`src/rtl/range_frame_source.sv`:
```
// Buffers up to DEPTH samples and replays them as one go/finish framed burst.
// Optional continuous replay is enabled with `define RANGE_FRAME_SRC_REPEAT_EN.
module range_frame_source #(
    parameter int WIDTH = 10,
    parameter int DEPTH = 8
) (
    input  logic             clock,
    input  logic             reset,
    input  logic             load_valid,
    input  logic [WIDTH-1:0] load_data,
    output logic             load_ready,
    input  logic             clear,
    input  logic             start,
    input  logic             repeat_mode,
    output logic [WIDTH-1:0] data_out,
    output logic             go,
    output logic             finish,
    output logic             busy,
    output logic             start_error,
    output logic [WIDTH-1:0] expected_range,
    output logic [7:0]       frames_sent
);
    localparam int PW = $clog2(DEPTH);
    localparam int CW = $clog2(DEPTH + 1);

    typedef enum logic [1:0] {IDLE, FIRST, BODY} state_t;

    state_t           state_q;
    logic [WIDTH-1:0] mem_q [DEPTH];
    logic [CW-1:0]    count_q, len_q, rd_q;
    logic [WIDTH-1:0] max_q, min_q, data_q;
    logic             go_q, fin_q, serr_q;
    logic [7:0]       frames_q;

    logic             load_acc;
    logic [CW-1:0]    eff_cnt;
    logic [PW-1:0]    wptr;
    logic             start_ok;

    assign load_ready = reset && (state_q == IDLE) && (count_q < CW'(DEPTH));
    assign load_acc   = load_valid && load_ready;
    // A load on the start edge is part of the frame it launches.
    assign eff_cnt    = count_q + {{(CW-1){1'b0}}, load_acc};
    assign wptr       = clear ? '0 : count_q[PW-1:0];
    assign start_ok   = (state_q == IDLE) && start && !clear && (eff_cnt >= CW'(2));

    assign data_out       = data_q;
    assign go             = go_q;
    assign finish         = fin_q;
    assign busy           = (state_q != IDLE);
    assign start_error    = serr_q;
    assign frames_sent    = frames_q;
    assign expected_range = (count_q < CW'(2)) ? '0 : (max_q - min_q);

`ifndef RANGE_FRAME_SRC_REPEAT_EN
    logic unused_repeat;
    assign unused_repeat = repeat_mode;
`endif

    always_ff @(posedge clock) begin
        if (load_acc) mem_q[wptr] <= load_data;
    end

    always_ff @(posedge clock or negedge reset) begin
        if (!reset) begin
            state_q  <= IDLE;
            count_q  <= '0;
            len_q    <= '0;
            rd_q     <= '0;
            max_q    <= '0;
            min_q    <= '0;
            data_q   <= '0;
            go_q     <= 1'b0;
            fin_q    <= 1'b0;
            serr_q   <= 1'b0;
            frames_q <= '0;
        end else begin
            serr_q <= 1'b0;
            // Clear together with a load restarts the buffer with that sample.
            if (load_acc) begin
                count_q <= clear ? CW'(1) : count_q + CW'(1);
                if (clear || count_q == '0) begin
                    max_q <= load_data;
                    min_q <= load_data;
                end else begin
                    if (load_data > max_q) max_q <= load_data;
                    if (load_data < min_q) min_q <= load_data;
                end
            end else if (state_q == IDLE && clear) begin
                count_q <= '0;
                max_q   <= '0;
                min_q   <= '0;
            end

            case (state_q)
                IDLE: begin
                    if (start_ok) begin
                        state_q <= FIRST;
                        go_q    <= 1'b1;
                        data_q  <= mem_q[0];
                        rd_q    <= CW'(1);
                        len_q   <= eff_cnt;
                    end else if (start && !clear) begin
                        serr_q <= 1'b1;
                    end
                end
                FIRST: begin
                    state_q <= BODY;
                    go_q    <= 1'b0;
                    data_q  <= mem_q[rd_q[PW-1:0]];
                    fin_q   <= (rd_q == len_q - CW'(1));
                    rd_q    <= rd_q + CW'(1);
                end
                BODY: begin
                    if (fin_q) begin
                        frames_q <= frames_q + 8'd1;
                        fin_q    <= 1'b0;
`ifdef RANGE_FRAME_SRC_REPEAT_EN
                        if (repeat_mode) begin
                            state_q <= FIRST;
                            go_q    <= 1'b1;
                            data_q  <= mem_q[0];
                            rd_q    <= CW'(1);
                        end else begin
                            state_q <= IDLE;
                            data_q  <= '0;
                        end
`else
                        state_q <= IDLE;
                        data_q  <= '0;
`endif
                    end else begin
                        data_q <= mem_q[rd_q[PW-1:0]];
                        fin_q  <= (rd_q == len_q - CW'(1));
                        rd_q   <= rd_q + CW'(1);
                    end
                end
                default: state_q <= IDLE;
            endcase
        end
    end
endmodule

```
`config.mk`:
```
export PLATFORM = ihp-sg13g2
export DESIGN_NAME = range_frame_source
export DESIGN_NICKNAME = d
export VERILOG_FILES = /design/src/rtl/range_frame_source.sv
export SDC_FILE = /design/constraint.sdc
export NUM_CORES = 1
export LEC_CHECK = 0
export ABC_AREA = 1
export BUFFER_PORTS_ARGS = -buffer_cell sg13g2_buf_1
export CORE_MARGIN = 24
export CORE_UTILIZATION = 45
export CTS_CLUSTER_DIAMETER = 30
export CTS_CLUSTER_SIZE = 6
export DETAILED_ROUTE_END_ITERATION = 8
export SLEW_MARGIN = 20
export SYNTH_ARGS = -nofsm -noshare
export SYNTH_HDL_FRONTEND = slang
export SYNTH_SLANG_ARGS = --single-unit
```
`constraint.sdc`:
```
create_clock -name clock -period 1.55 [get_ports clock]
set_clock_uncertainty 0.15 [all_clocks]
set_input_delay 0.0775 -clock clock [delete_from_list [all_inputs] [get_ports clock]]
set_output_delay 0.0775 -clock clock [all_outputs]
set_load 0.02 [all_outputs]
```
==> results of run 1 <==
==> path summary, 6_finish.rpt <==
check	from	to
setup / recovery	max_q[1]	expected_range[4]
hold / removal	reset	count_q[1]
setup reg to reg	max_q[0]	max_q[3]
hold reg to reg	frames_sent[4]	frames_sent[4]
max in group asynchronous	reset	min_q[1]
min in group clock	reset	count_q[0]
==> timing repair <==
action,CTS,global route
gates cloned,0,0
gates resized for setup,35,107
hold buffers,14,0
setup buffers,44,53
setup endpoints to repair,16,103
endpoints found under the hold margin,33,0
pin swaps,11,31
==> power groups by stage <==
stage | registers [mW] | clock network [mW] | logic, mW
6_report | 6.31 | 4.36 | 3.85
5_1_grt | 6.39 | 4.58 | 4.26
4_1_cts | 6.30 | 4.40 | 3.31
3_5_place_dp | 6.32 | 0 | 2.95
3_3_place_gp | 6.31 | 0 | 2.92
2_1_floorplan | 6.30 | 0 | 2.01
==> synthesized netlist by cell type, types with 2 or more instances <==
cell	number
o21ai_1	129
xor2_1	7
mux2_1	13
nand2_1	228
nor2_1	47
nor2b_1	9
nand4_1	7
buf_4	2
nor3_2	2
a22oi_1	26
buf_1	41
a21o_1	2
buf_2	5
dfrbpq_1	135
nor3_1	11
nor2_2	4
nand3_1	24
nand2b_1	26
and2_1	3
inv_1	74
buf_8	2
xnor2_1	11
a21oi_1	35
==> cells by family after synthesis <==
group                  Yosys count  synth area share [%]
multiplexers                    13                  1.86
other                            1                0.0574
flip-flops                     135                  52.3
AO/OA/AOI/OAI                  194                  14.4
XOR/XNOR                        18                  2.06
buffers and inverters          126                  6.64
AND/OR/NAND/NOR                366                  22.7
==> metal layers <==
metal | routed length, um | GRT usage (%) | vias to the layer above
Metal4 | 1030 | 0 | 0
Metal5 | 0 | 0 | -
Metal1 | - | - | 3457
Metal2 | 13900 | 18.4 | 2963
Metal3 | 12000 | 12.6 | 161
==> registers in the layout, indices dropped and copies added, names as in the netlist <==
| name | cells |
|---|---|
| max_q | 10 |
| mem_q | 80 |
| frames_sent | 8 |
| finish | 1 |
| min_q | 10 |
| len_q | 4 |
| start_error | 1 |
| go | 1 |
| data_out | 10 |
| count_q | 4 |
| state_q | 2 |
| rd_q | 4 |
==> layout make-up <==
class                   instances  area, sq um  share of cell area (%)
repair buffers                243         2510                    14.6
clock buffers                  49         1500                    8.75
tie cells                      80          581                    3.38
clock inverters                 7         38.1                   0.222
inverters                      76          446                    2.60
flip-flops and latches        135         6620                    38.5
multi-input cells             591         5480                    31.9
==> through the flow <==
stage | power (mW) | TNS, ps | cells | hold WS (ps) | setup slack, ps
6_report | 14.5 | -2220 | 1181 | 14.3 | -310
5_1_grt | 15.2 | -6100 | 1181 | 15.5 | -429
4_1_cts | 14.0 | -3260 | 1144 | 1.61 | -271
3_5_place_dp | 9.28 | -50.1 | 1034 | 122 | -23.1
3_3_place_gp | 9.24 | 0 | 1034 | 120 | 10.7
2_1_floorplan | 8.31 | 0 | 932 | 24.5 | 102
==> impl_results.md, run 1 <==
- Vias: 6,581
- P_leak: about 750 nW
- Setup WS post-layout: -310 ps
- HPWL after DPL: roughly 19,000 um
- Setup-failing EPs final: 20
- Nets: approximately 1,200
- Design area: 17,200 sq um
- Period utilization: 120%
- Flop pwr share: 43.4%
- Worst setup EP type: primary output
- Switching Power: 3.79 mW
- Placed Area: 14,200 sq um
- Cell Rows: 43
- Critical path type: reg2out
- Top Ports: 49
- DRT Pass-1 Iters: 4
- Yosys warns: 1
- H-tree depth: 5
- Vias per cell: between 5 and 6
- Main synth FF type: dfrbpq_1
- Sequential fraction of the synthesis area: 52.3%
- Crit-path most repeated cell: buf_1
- Critical Path Stages: 15
- DRC errors left: 0
- R2r setup slk: -30 ps
- CP startpoint kind: register
- Die height: 216 um
- CTS tree: built
- Status: finished, violations left
- Final Util: approximately 63%
- Port bufs: 47
- Root Driver: buf_8
- Final Hold Fails: 0
- Num CTS Buffers: 49
- CP max stage cell: dfrbpq_2
- Total congestion overflow: 0
- Tapcells inserted: 0
- ANT nets after route: 0
- Share of power burned in the clock network: about 30%
- Slew HR: 87.9%
- Most frequent cells in the layout: nand2_1 (177), buf_1 (166), o21ai_1 (129), dfrbpq_1 (129), tiehi (80)
- WP buf/inv: 8
- Vias in the first global route: 6,491
- Largest net degree at the start of global routing: 17
- Highest fanout seen on the critical path: 3
- Sw Ratio: roughly a quarter
- DR iter-0 viols: 321
- Share of layout cells above drive strength 1: 17.6%
- Required time of the critical path: 1320 ps
- Comb power frac: 26.5%
- Max-fanout violation count: 1
- Hold WC Path Type: in2async
- Area Growth Syn to Fin: 35.8%
- Initial Util: 46.5%
- Mapped Avg Cell Area: 14.8 sq um
- Synth area leaders: dfrbpq_1 (52%), nand2_1 (13%), o21ai_1 (9.2%)
- Post-Syn Instances: 853
- RSZ-0062 raised after global routing: true
- Total track usage: roughly 7.6%
- Mapped cell area: 12,700 sq um
- Wire length per cell: 22.8 um
- Share of the synthesized area in the top cell type: 52.3%
- Initial antenna violation count: 0
- Slowest stage delay, CP: 190 ps
- Pwr/cell area: 845 nW/um^2
- Clk slew on worst S/H paths: around 30 ps
- Die width: roughly 220 um
- F_max: between 0.5 and 0.6 GHz
- Max cap viols: 0
- Die Footprint: 46,500 sq um
- WL final: around 27,000 um
- Worst path cell trace: inv_4, nand2_2, a21oi_2, nand2_2, nand2_2, a21oi_2, buf_1, buf_2, buf_1, buf_1, buf_1, buf_1, o21ai_1, nor2b_2, buf_8
- Placer Congestion: between 0.4 and 0.5
- Yosys cell types: 33
- Most common cell after layout, fill and taps aside: nand2_1
- Core area: 27,200 sq um
- TritonCTS Sinks: between 100 and 150
- Failing checks: fanout limit, setup timing
- Clk buf depth: 3
- Slew Viols, Final: 0
- Arrival time worst endpoint: around 1600 ps
- Reg2reg path depth: 21
- Slew @ Worst Pin: between 300 and 400 ps
- VDD IR max: 0.0150 V
- Crit-path leading delay family: buffers and inverters
- Cell accounting for the most synthesized area: dfrbpq_1
- Clock Latency Late Sink: 370 ps
- FF+latch count, synth: 135
- Fillers: 1,409
- First-pass GRT wire length: 40,700 um
- Internal: 10.7 mW
- Min Tclk post-route: 1860 ps
- ANT cells: 0
(Power assumes the default switching activity.)
==> inputs of run 2 (changes only) <==
--- a/config.mk
+++ b/config.mk
@@ -8,10 +8,11 @@
 export ABC_AREA = 1
 export BUFFER_PORTS_ARGS = -buffer_cell sg13g2_buf_1
 export CORE_MARGIN = 24
-export CORE_UTILIZATION = 45
+export CORE_UTILIZATION = 34
 export CTS_CLUSTER_DIAMETER = 30
 export CTS_CLUSTER_SIZE = 6
 export DETAILED_ROUTE_END_ITERATION = 8
+export RECOVER_POWER = 100
 export SLEW_MARGIN = 20
 export SYNTH_ARGS = -nofsm -noshare
 export SYNTH_HDL_FRONTEND = slang
==> run 2 against run 1 <==
The run still ends with fanout limit, setup timing unresolved. Flip-flop and latch count is the same. Clock-buffer cell count is the same. Critical path depth is the same. Non-clock buffer count shrank 33. Power shrank 2.8%. Die area grew 25%. Wire length shrank 3.2%. Critical endpoint is now expected_range[9].
==> impl_results.md, run 2 (synthesis results as in run 1) <==
- Status: finished, violations left
- Failing checks: fanout limit, setup timing
- Pwr/cell area: 859 nW/um^2 (+1.6%)
- Tapcells inserted: 0 (unchanged)
- Register area: 6630 sq um (about the same)
- Clk buf depth: 3 (unchanged)
- DRC errors left: 0 (unchanged)
- Reg with most FFs: mem_q
- Placed Area: 14,100 sq um (-0.18%)
- Worst setup EP type: primary output
- Total congestion overflow: 0 (unchanged)
- Die Footprint: 58,000 sq um (+25%)
- Min Tclk post-route: 1800 ps (-58.3 ps)
- Root Driver: buf_8
- Largest net degree at the start of global routing: 17 (unchanged)
- Clock Latency Late Sink: 370 ps (about the same)
- Core area: 36,400 sq um (+34%)
- Slew HR: 87.2% (-0.68 points)
- Nets: 1,159 (-2.8%)
- ANT nets after route: 0 (unchanged)
- Cell Rows: 50 (+16%)
- Slew Viols, Final: 0 (unchanged)
- Total track usage: 6.01% (-1.6 points)
- Number of flip-flops in the largest register: 80 (unchanged)
- Max cap viols: 0 (unchanged)
- F_max: 0.555 GHz (+3.2%)
- VDD IR max: 0.0133 V (-11%)
- Reg2reg path depth: 10 (-52%)
- Area Growth Syn to Fin: 29.9%
- Share of layout cells above drive strength 1: 12.5% (-5.1 points)
- ANT cells: 0 (unchanged)
- Max-fanout violation count: 1 (unchanged)
- WL final: 26,000 um (-3.2%)
- Overall power consumption: 14.1 mW (-2.8%)
- R2r setup slk: -90 ps (-60 ps)
- Slew @ Worst Pin: 320 ps (+17.0 ps)
- Num CTS Buffers: 49 (unchanged)
- DR iter-0 viols: 250 (-22%)
- CP startpoint kind: register
- WHS: 39.8 ps (+25.5 ps)
- Wire length per cell: 22.7 um (-0.41%)
- Cell count after placement: 1,037 (+0.29%)
- Initial Util: 34.8% (-12 points)
- Initial antenna violation count: 0 (unchanged)
- Most common cell after layout, fill and taps aside: nand2_1
- RSZ-0062 raised after global routing: true
- Port bufs: 47 (unchanged)
- Die height: 241 um (+12%)
- Die width: 241 um (+12%)
- Vias: 6,243 (-5.1%)
- Setup WS post-layout: -252 ps (+58.3 ps)
- Arrival time worst endpoint: 1570 ps (-60 ps)
- Fillers: 2,206 (+57%)
- Multi-input logic area: 5300 sq um (-3.3%)
- CTS tree: built
- Most frequent cells in the layout: nand2_1 (210), buf_1 (152), o21ai_1 (129)
- Final cell count without fillers: 1,148 (-2.8%)
- Placer Congestion: 0.516 (+5.6%)
- Critical path type: reg2out
- Setup-failing EPs final: 48 (+140%)
- H-tree depth: 5 (unchanged)
- Vias in the first global route: 6,455 (-0.55%)
- Period utilization: 116% (-3.8 points)
- Required time of the critical path: 1320 ps (about the same)
- Design area: 16,400 sq um (-4.4%)
- Top Ports: 49 (unchanged)
- P_leak: 1340 nW (+80%)
- HPWL after DPL: 19,300 um (+3.2%)
- Hold WC Path Type: in2async
- Highest fanout seen on the critical path: 2 (-1)
- First-pass GRT wire length: 40,600 um (-0.18%)
- Clk slew on worst S/H paths: 30 ps (about the same)
- DRT Pass-1 Iters: 4 (unchanged)
- TritonCTS Sinks: 135 (unchanged)
- Final Hold Fails: 0 (unchanged)
- Vias per cell: 5.44 (-2.4%)
## run 2: per-stage QoR
stage / TNS (ps) / utilization [%] / worst slack, ps
global placement: 0 / 38.8 / 4.89
finish: -2470 / 45.2 / -252
CTS: -946 / 44.6 / -217
detailed placement: -13.1 / 38.8 / -13.1
global route: -19190 / 45.2 / -424
floorplan: 0 / - / 102
## run 2: worst paths after layout
path	startpoint	to
hold reg to reg	frames_sent[7]	frames_sent[7]
hold / removal	reset	rd_q[3]
max in group asynchronous	reset	min_q[1]
setup reg to reg	state_q[0]	rd_q[3]
setup / recovery	max_q[0]	expected_range[9]
min in group clock	reset	count_q[1]
## run 2: power by group
group | internal (mW) | switching, mW | total [mW]
clock network | 3.07 | 1.27 | 4.33
logic | 1.49 | 1.98 | 3.48
registers | 5.93 | 0.372 | 6.30
total | 10.5 | 3.62 | 14.1
## run 2: area by class of cell
cell class	instances	share of cell area, %
clock buffer	49	9.15
clock inverter	7	0.232
inverter	76	2.63
multi-input combinational	591	32.3
sequential	135	40.3
tie	80	3.53
timing repair buffer	210	11.9
## run 2: worst max-delay path, cell delays in order, from the launching register on
cell and delay [ps]:
dfrbpq_2 200, inv_2 30, nand2_2 30, a21oi_2 70, nand2_2 40, nand2_2 60, inv_2 40, nand2_2 60
nand2_2 40, nand3b_1 130, nand2_2 60, nand3_1 120, nand2_2 60, nand3_1 70, a21oi_1 80, buf_2 110
## run 2: metal layers
| metal | routed length (um) | vias up | share of wire (%) | GRT usage [%] |
|---|---|---|---|---|
| Metal4 | 565 | 2 | 2.2 | 0.0898 |
| Metal2 | 13300 | 2757 | 51 | 14.0 |
| Metal1 | - | 3393 | - | - |
| Metal5 | 0 | - | 0 | 0 |
| Metal3 | 12200 | 91 | 47 | 10.3 |
## run 2: timing repair
action                     in CTS  in global routing
pin swaps                       6                 14
setup buffers                  34                 17
hold buffers                   13                  0
setup endpoints to repair      17                 97
hold endpoints to repair       32                  0
resized for setup              36                 39
==> inputs of run 3 (changes only) <==
--- a/config.mk
+++ b/config.mk
@@ -5,7 +5,7 @@
 export SDC_FILE = /design/constraint.sdc
 export NUM_CORES = 1
 export LEC_CHECK = 0
-export ABC_AREA = 1
+export ABC_AREA = 0
 export BUFFER_PORTS_ARGS = -buffer_cell sg13g2_buf_1
 export CORE_MARGIN = 24
 export CORE_UTILIZATION = 34
==> run 3 against run 2 <==
The run still ends with fanout limit, setup timing unresolved. Register-to-register slack lost 30 ps. Power shrank 4.6%. Flip-flop and latch count is the same. Worst setup slack lost 150 ps. Die area grew 4.2%. Sequential share of layout area shrank 1.9 points. Synthesized area grew 5.2%. Clock power is essentially flat. Cell count shrank 11%. First-iteration DRC count shrank 20%. Combinational power shrank 14%. Sequential power shrank 3%.
==> impl_results.md, run 3 <==
- Sw Ratio: 22.3% (-3.3 points)
- Commonest cells in the netlist: dfrbpq_1 (135), nand2_1 (76), o21ai_1 (73), mux2_1 (58), nor2_1 (38)
- Failing checks: fanout limit, setup timing
- Slew HR: 88.6% (+1.4 points)
- Worst setup EP type: primary output
- Min Tclk post-route: 1950 ps (+151 ps)
- Number of flip-flops in the largest register: 80 (unchanged)
- Total congestion overflow: 0 (unchanged)
- Top Ports: 49 (unchanged)
- Reg2reg path depth: 13 (+3)
- Final Util: 45.3% (+0.083 points)
- DRT Pass-1 Iters: 4 (unchanged)
- Cell Rows: 51 (+2.0%)
- Pwr/cell area: 780 nW/um^2 (-9.2%)
- TritonCTS Sinks: 135 (unchanged)
- Total track usage: 5.46% (-0.55 points)
- Share of layout cells above drive strength 1: 15.1% (+2.5 points)
- Setup WS post-layout: -403 ps (-151 ps)
- Vias: 5,680 (-9.0%)
- Synth area leaders: dfrbpq_1 (50%), mux2_1 (7.9%), mux4_1 (5.7%)
- Vias per cell: 5.55 (+2.1%)
- First-pass GRT wire length: 39,100 um (-3.8%)
- Sequential fraction of the synthesis area: 49.7% (-2.6 points)
- Wire length per cell: 24.5 um (+8.2%)
- P_leak: 1430 nW (+6.8%)
- Hold WC Path Type: in2async
- Switching Power: 3.00 mW (-17%)
- Post-route setup TNS: -4740 ps (-2270 ps)
- Clk buf depth: 3 (unchanged)
- HPWL after DPL: 19,200 um (-0.56%)
- ANT cells: 0 (unchanged)
- RSZ-0062 raised after global routing: true
- DR iter-0 viols: 201 (-20%)
- Share of the synthesized area in the top cell type: 49.7% (-2.6 points)
- Slew @ Worst Pin: 286 ps (-34.4 ps)
- Fillers: 2,210 (+0.18%)
- Die Footprint: 60,500 sq um (+4.2%)
- FF+latch count, synth: 135 (unchanged)
- Initial Util: 34.9% (+0.15 points)
- Setup-failing EPs final: 67 (+40%)
- Post-Syn Instances: 707 (-17%)
- Clock Latency Late Sink: 370 ps (about the same)
- DRC errors left: 0 (unchanged)
- Highest fanout seen on the critical path: 3 (+1)
- Max cap viols: 0 (unchanged)
- Comb power frac: 22.3% (-2.3 points)
- CP startpoint kind: register
- Period utilization: 126% (+9.7 points)
- Die height: 246 um (+2.1%)
- Status: finished, violations left
- Mapped cell area: 13,300 sq um (+5.2%)
- Nets: 1,034 (-11%)
- Clk slew on worst S/H paths: 30 ps (about the same)
- Die width: 246 um (+2.1%)
- H-tree depth: 5 (unchanged)
- Main synth FF type: dfrbpq_1
- Final Hold Fails: 0 (unchanged)
- CTS tree: built
- Cell accounting for the most synthesized area: dfrbpq_1
- Vias in the first global route: 5,993 (-7.2%)
- Mapped Avg Cell Area: 18.8 sq um (+27%)
- Largest net degree at the start of global routing: 17 (unchanged)
- Root Driver: buf_8
- Count leader, synth: dfrbpq_1
- Reg with most FFs: mem_q
- Port bufs: 47 (unchanged)
- Area Growth Syn to Fin: 29.5%
- Most frequent cells in the layout: buf_1 (159), dfrbpq_1 (130), tiehi (80)
- Flop pwr share: 45.5% (+0.9 points)
- Required time of the critical path: 1320 ps (about the same)
- Internal: 10.5 mW (-0.33%)
- Slew Viols, Final: 0 (unchanged)
- Initial antenna violation count: 0 (unchanged)
- WL final: 25,100 um (-3.6%)
- F_max: 0.512 GHz (-7.7%)
- Most common cell after layout, fill and taps aside: buf_1
- Critical path type: reg2out
- Placer Congestion: 0.498 (-3.6%)
- Tapcells inserted: 0 (unchanged)
- Max-fanout violation count: 1 (unchanged)
- Num CTS Buffers: 49 (unchanged)
- Yosys cell types: 39 (+18%)
- Yosys warns: 1 (unchanged)
- ANT nets after route: 0 (unchanged)
- VDD IR max: 0.0181 V (+36%)
- Core area: 38,100 sq um (+4.8%)
- Arrival time worst endpoint: 1730 ps (+160 ps)
- Share of power burned in the clock network: 32.2% (+1.5 points)
-- run 3: cell count changes in the layout (fill, tap and decap cells not counted), moves of 9 or more --
cell,previous run,this run
nand2_1,210,69
o21ai_1,129,73
mux2_1,13,58
inv_1,77,41
and2_1,3,25
a21o_1,2,22
mux4_1,0,20
xnor2_1,11,24
buf_2,22,34
nand3_1,24,12
nand2_2,19,8
buf_8,44,53
nand2b_1,25,16
-- run 3: cell type report --
| type | instances | area [sq um] | area share (%) |
|---|---|---|---|
| tie cells | 80 | 581 | 3.37 |
| clock inverters | 7 | 38.1 | 0.221 |
| clock buffers | 49 | 1500 | 8.72 |
| flip-flops and latches | 135 | 6620 | 38.4 |
| multi-input cells | 476 | 5740 | 33.3 |
| repair buffers | 240 | 2570 | 14.9 |
| inverters | 36 | 203 | 1.18 |
-- run 3: what timing repair did --
item,CTS,global route
hold buffers,14,0
pin swaps,23,26
hold endpoints to repair,76,0
gates resized for setup,24,61
setup endpoints to repair,39,104
setup buffers,8,24
-- run 3: cell families (layout without fill, tap and decap cells) --
kind of cell / count (synthesis) / after routing / share of synthesized area (%)
mux: 79 / 79 / 13.8
compound gates: 145 / 145 / 11.0
flops: 135 / 135 / 49.7
xor+xnor: 34 / 34 / 3.71
buf+inv: 95 / 332 / 7.88
simple gates: 218 / 218 / 13.9
other cells: 1 / 80 / 0.0545
-- run 3: critical path: stages, from the launching register on --
cell and delay (ps):
dfrbpq_2 180, nand2b_2 120, a221oi_1 220, or4_1 150, nand4_1 110, o21ai_1 90
buf_2 130, nor2_2 40, or4_1 160, o21ai_1 40, buf_2 120
-- run 3: power by group through the flow --
stage	sequential [mW]	clock (mW)	combinational, mW
final	6.13	4.34	3.00
after CTS	6.14	4.38	2.95
after floorplan	6.11	0	2.16
after global routing	6.20	4.56	3.29
after global placement	6.15	0	2.84
after detailed placement	6.17	0	2.86
-- run 3: final timing paths --
kind | from | endpoint | slack, ps
worst max-delay path | max_q[0] | expected_range[8] | -400
worst min-delay path | reset | data_out[4] | 10
worst max register to register | state_q[0] | rd_q[0] | -120
worst min register to register | frames_sent[7] | frames_sent[7] | 130
max in group asynchronous | reset | max_q[4] | 350
min in group clock | frames_sent[7] | frames_sent[7] | 130
-- run 3: metrics by stage --
stage          hold WS (ps)  std cells  setup slack [ps]  instance area, sq um  power (mW)
2_1_floorplan          24.5        786              6.28                 13900        8.27
3_3_place_gp            121        927              -157                 14800        8.99
3_5_place_dp            123        927              -185                 14800        9.03
4_1_cts                4.77       1002              -418                 16700        13.5
5_1_grt                8.34       1023              -528                 17300        14.0
6_report               12.0       1023              -403                 17300        13.5
-- run 3: per-layer routing --
metal / GRT usage, % / wire length [um] / up-vias
Metal4: 0 / 373 / 0
Metal3: 9.52 / 11800 / 63
Metal1: - / - / 3103
Metal5: 0 / 0 / -
Metal2: 12.6 / 12900 / 2514
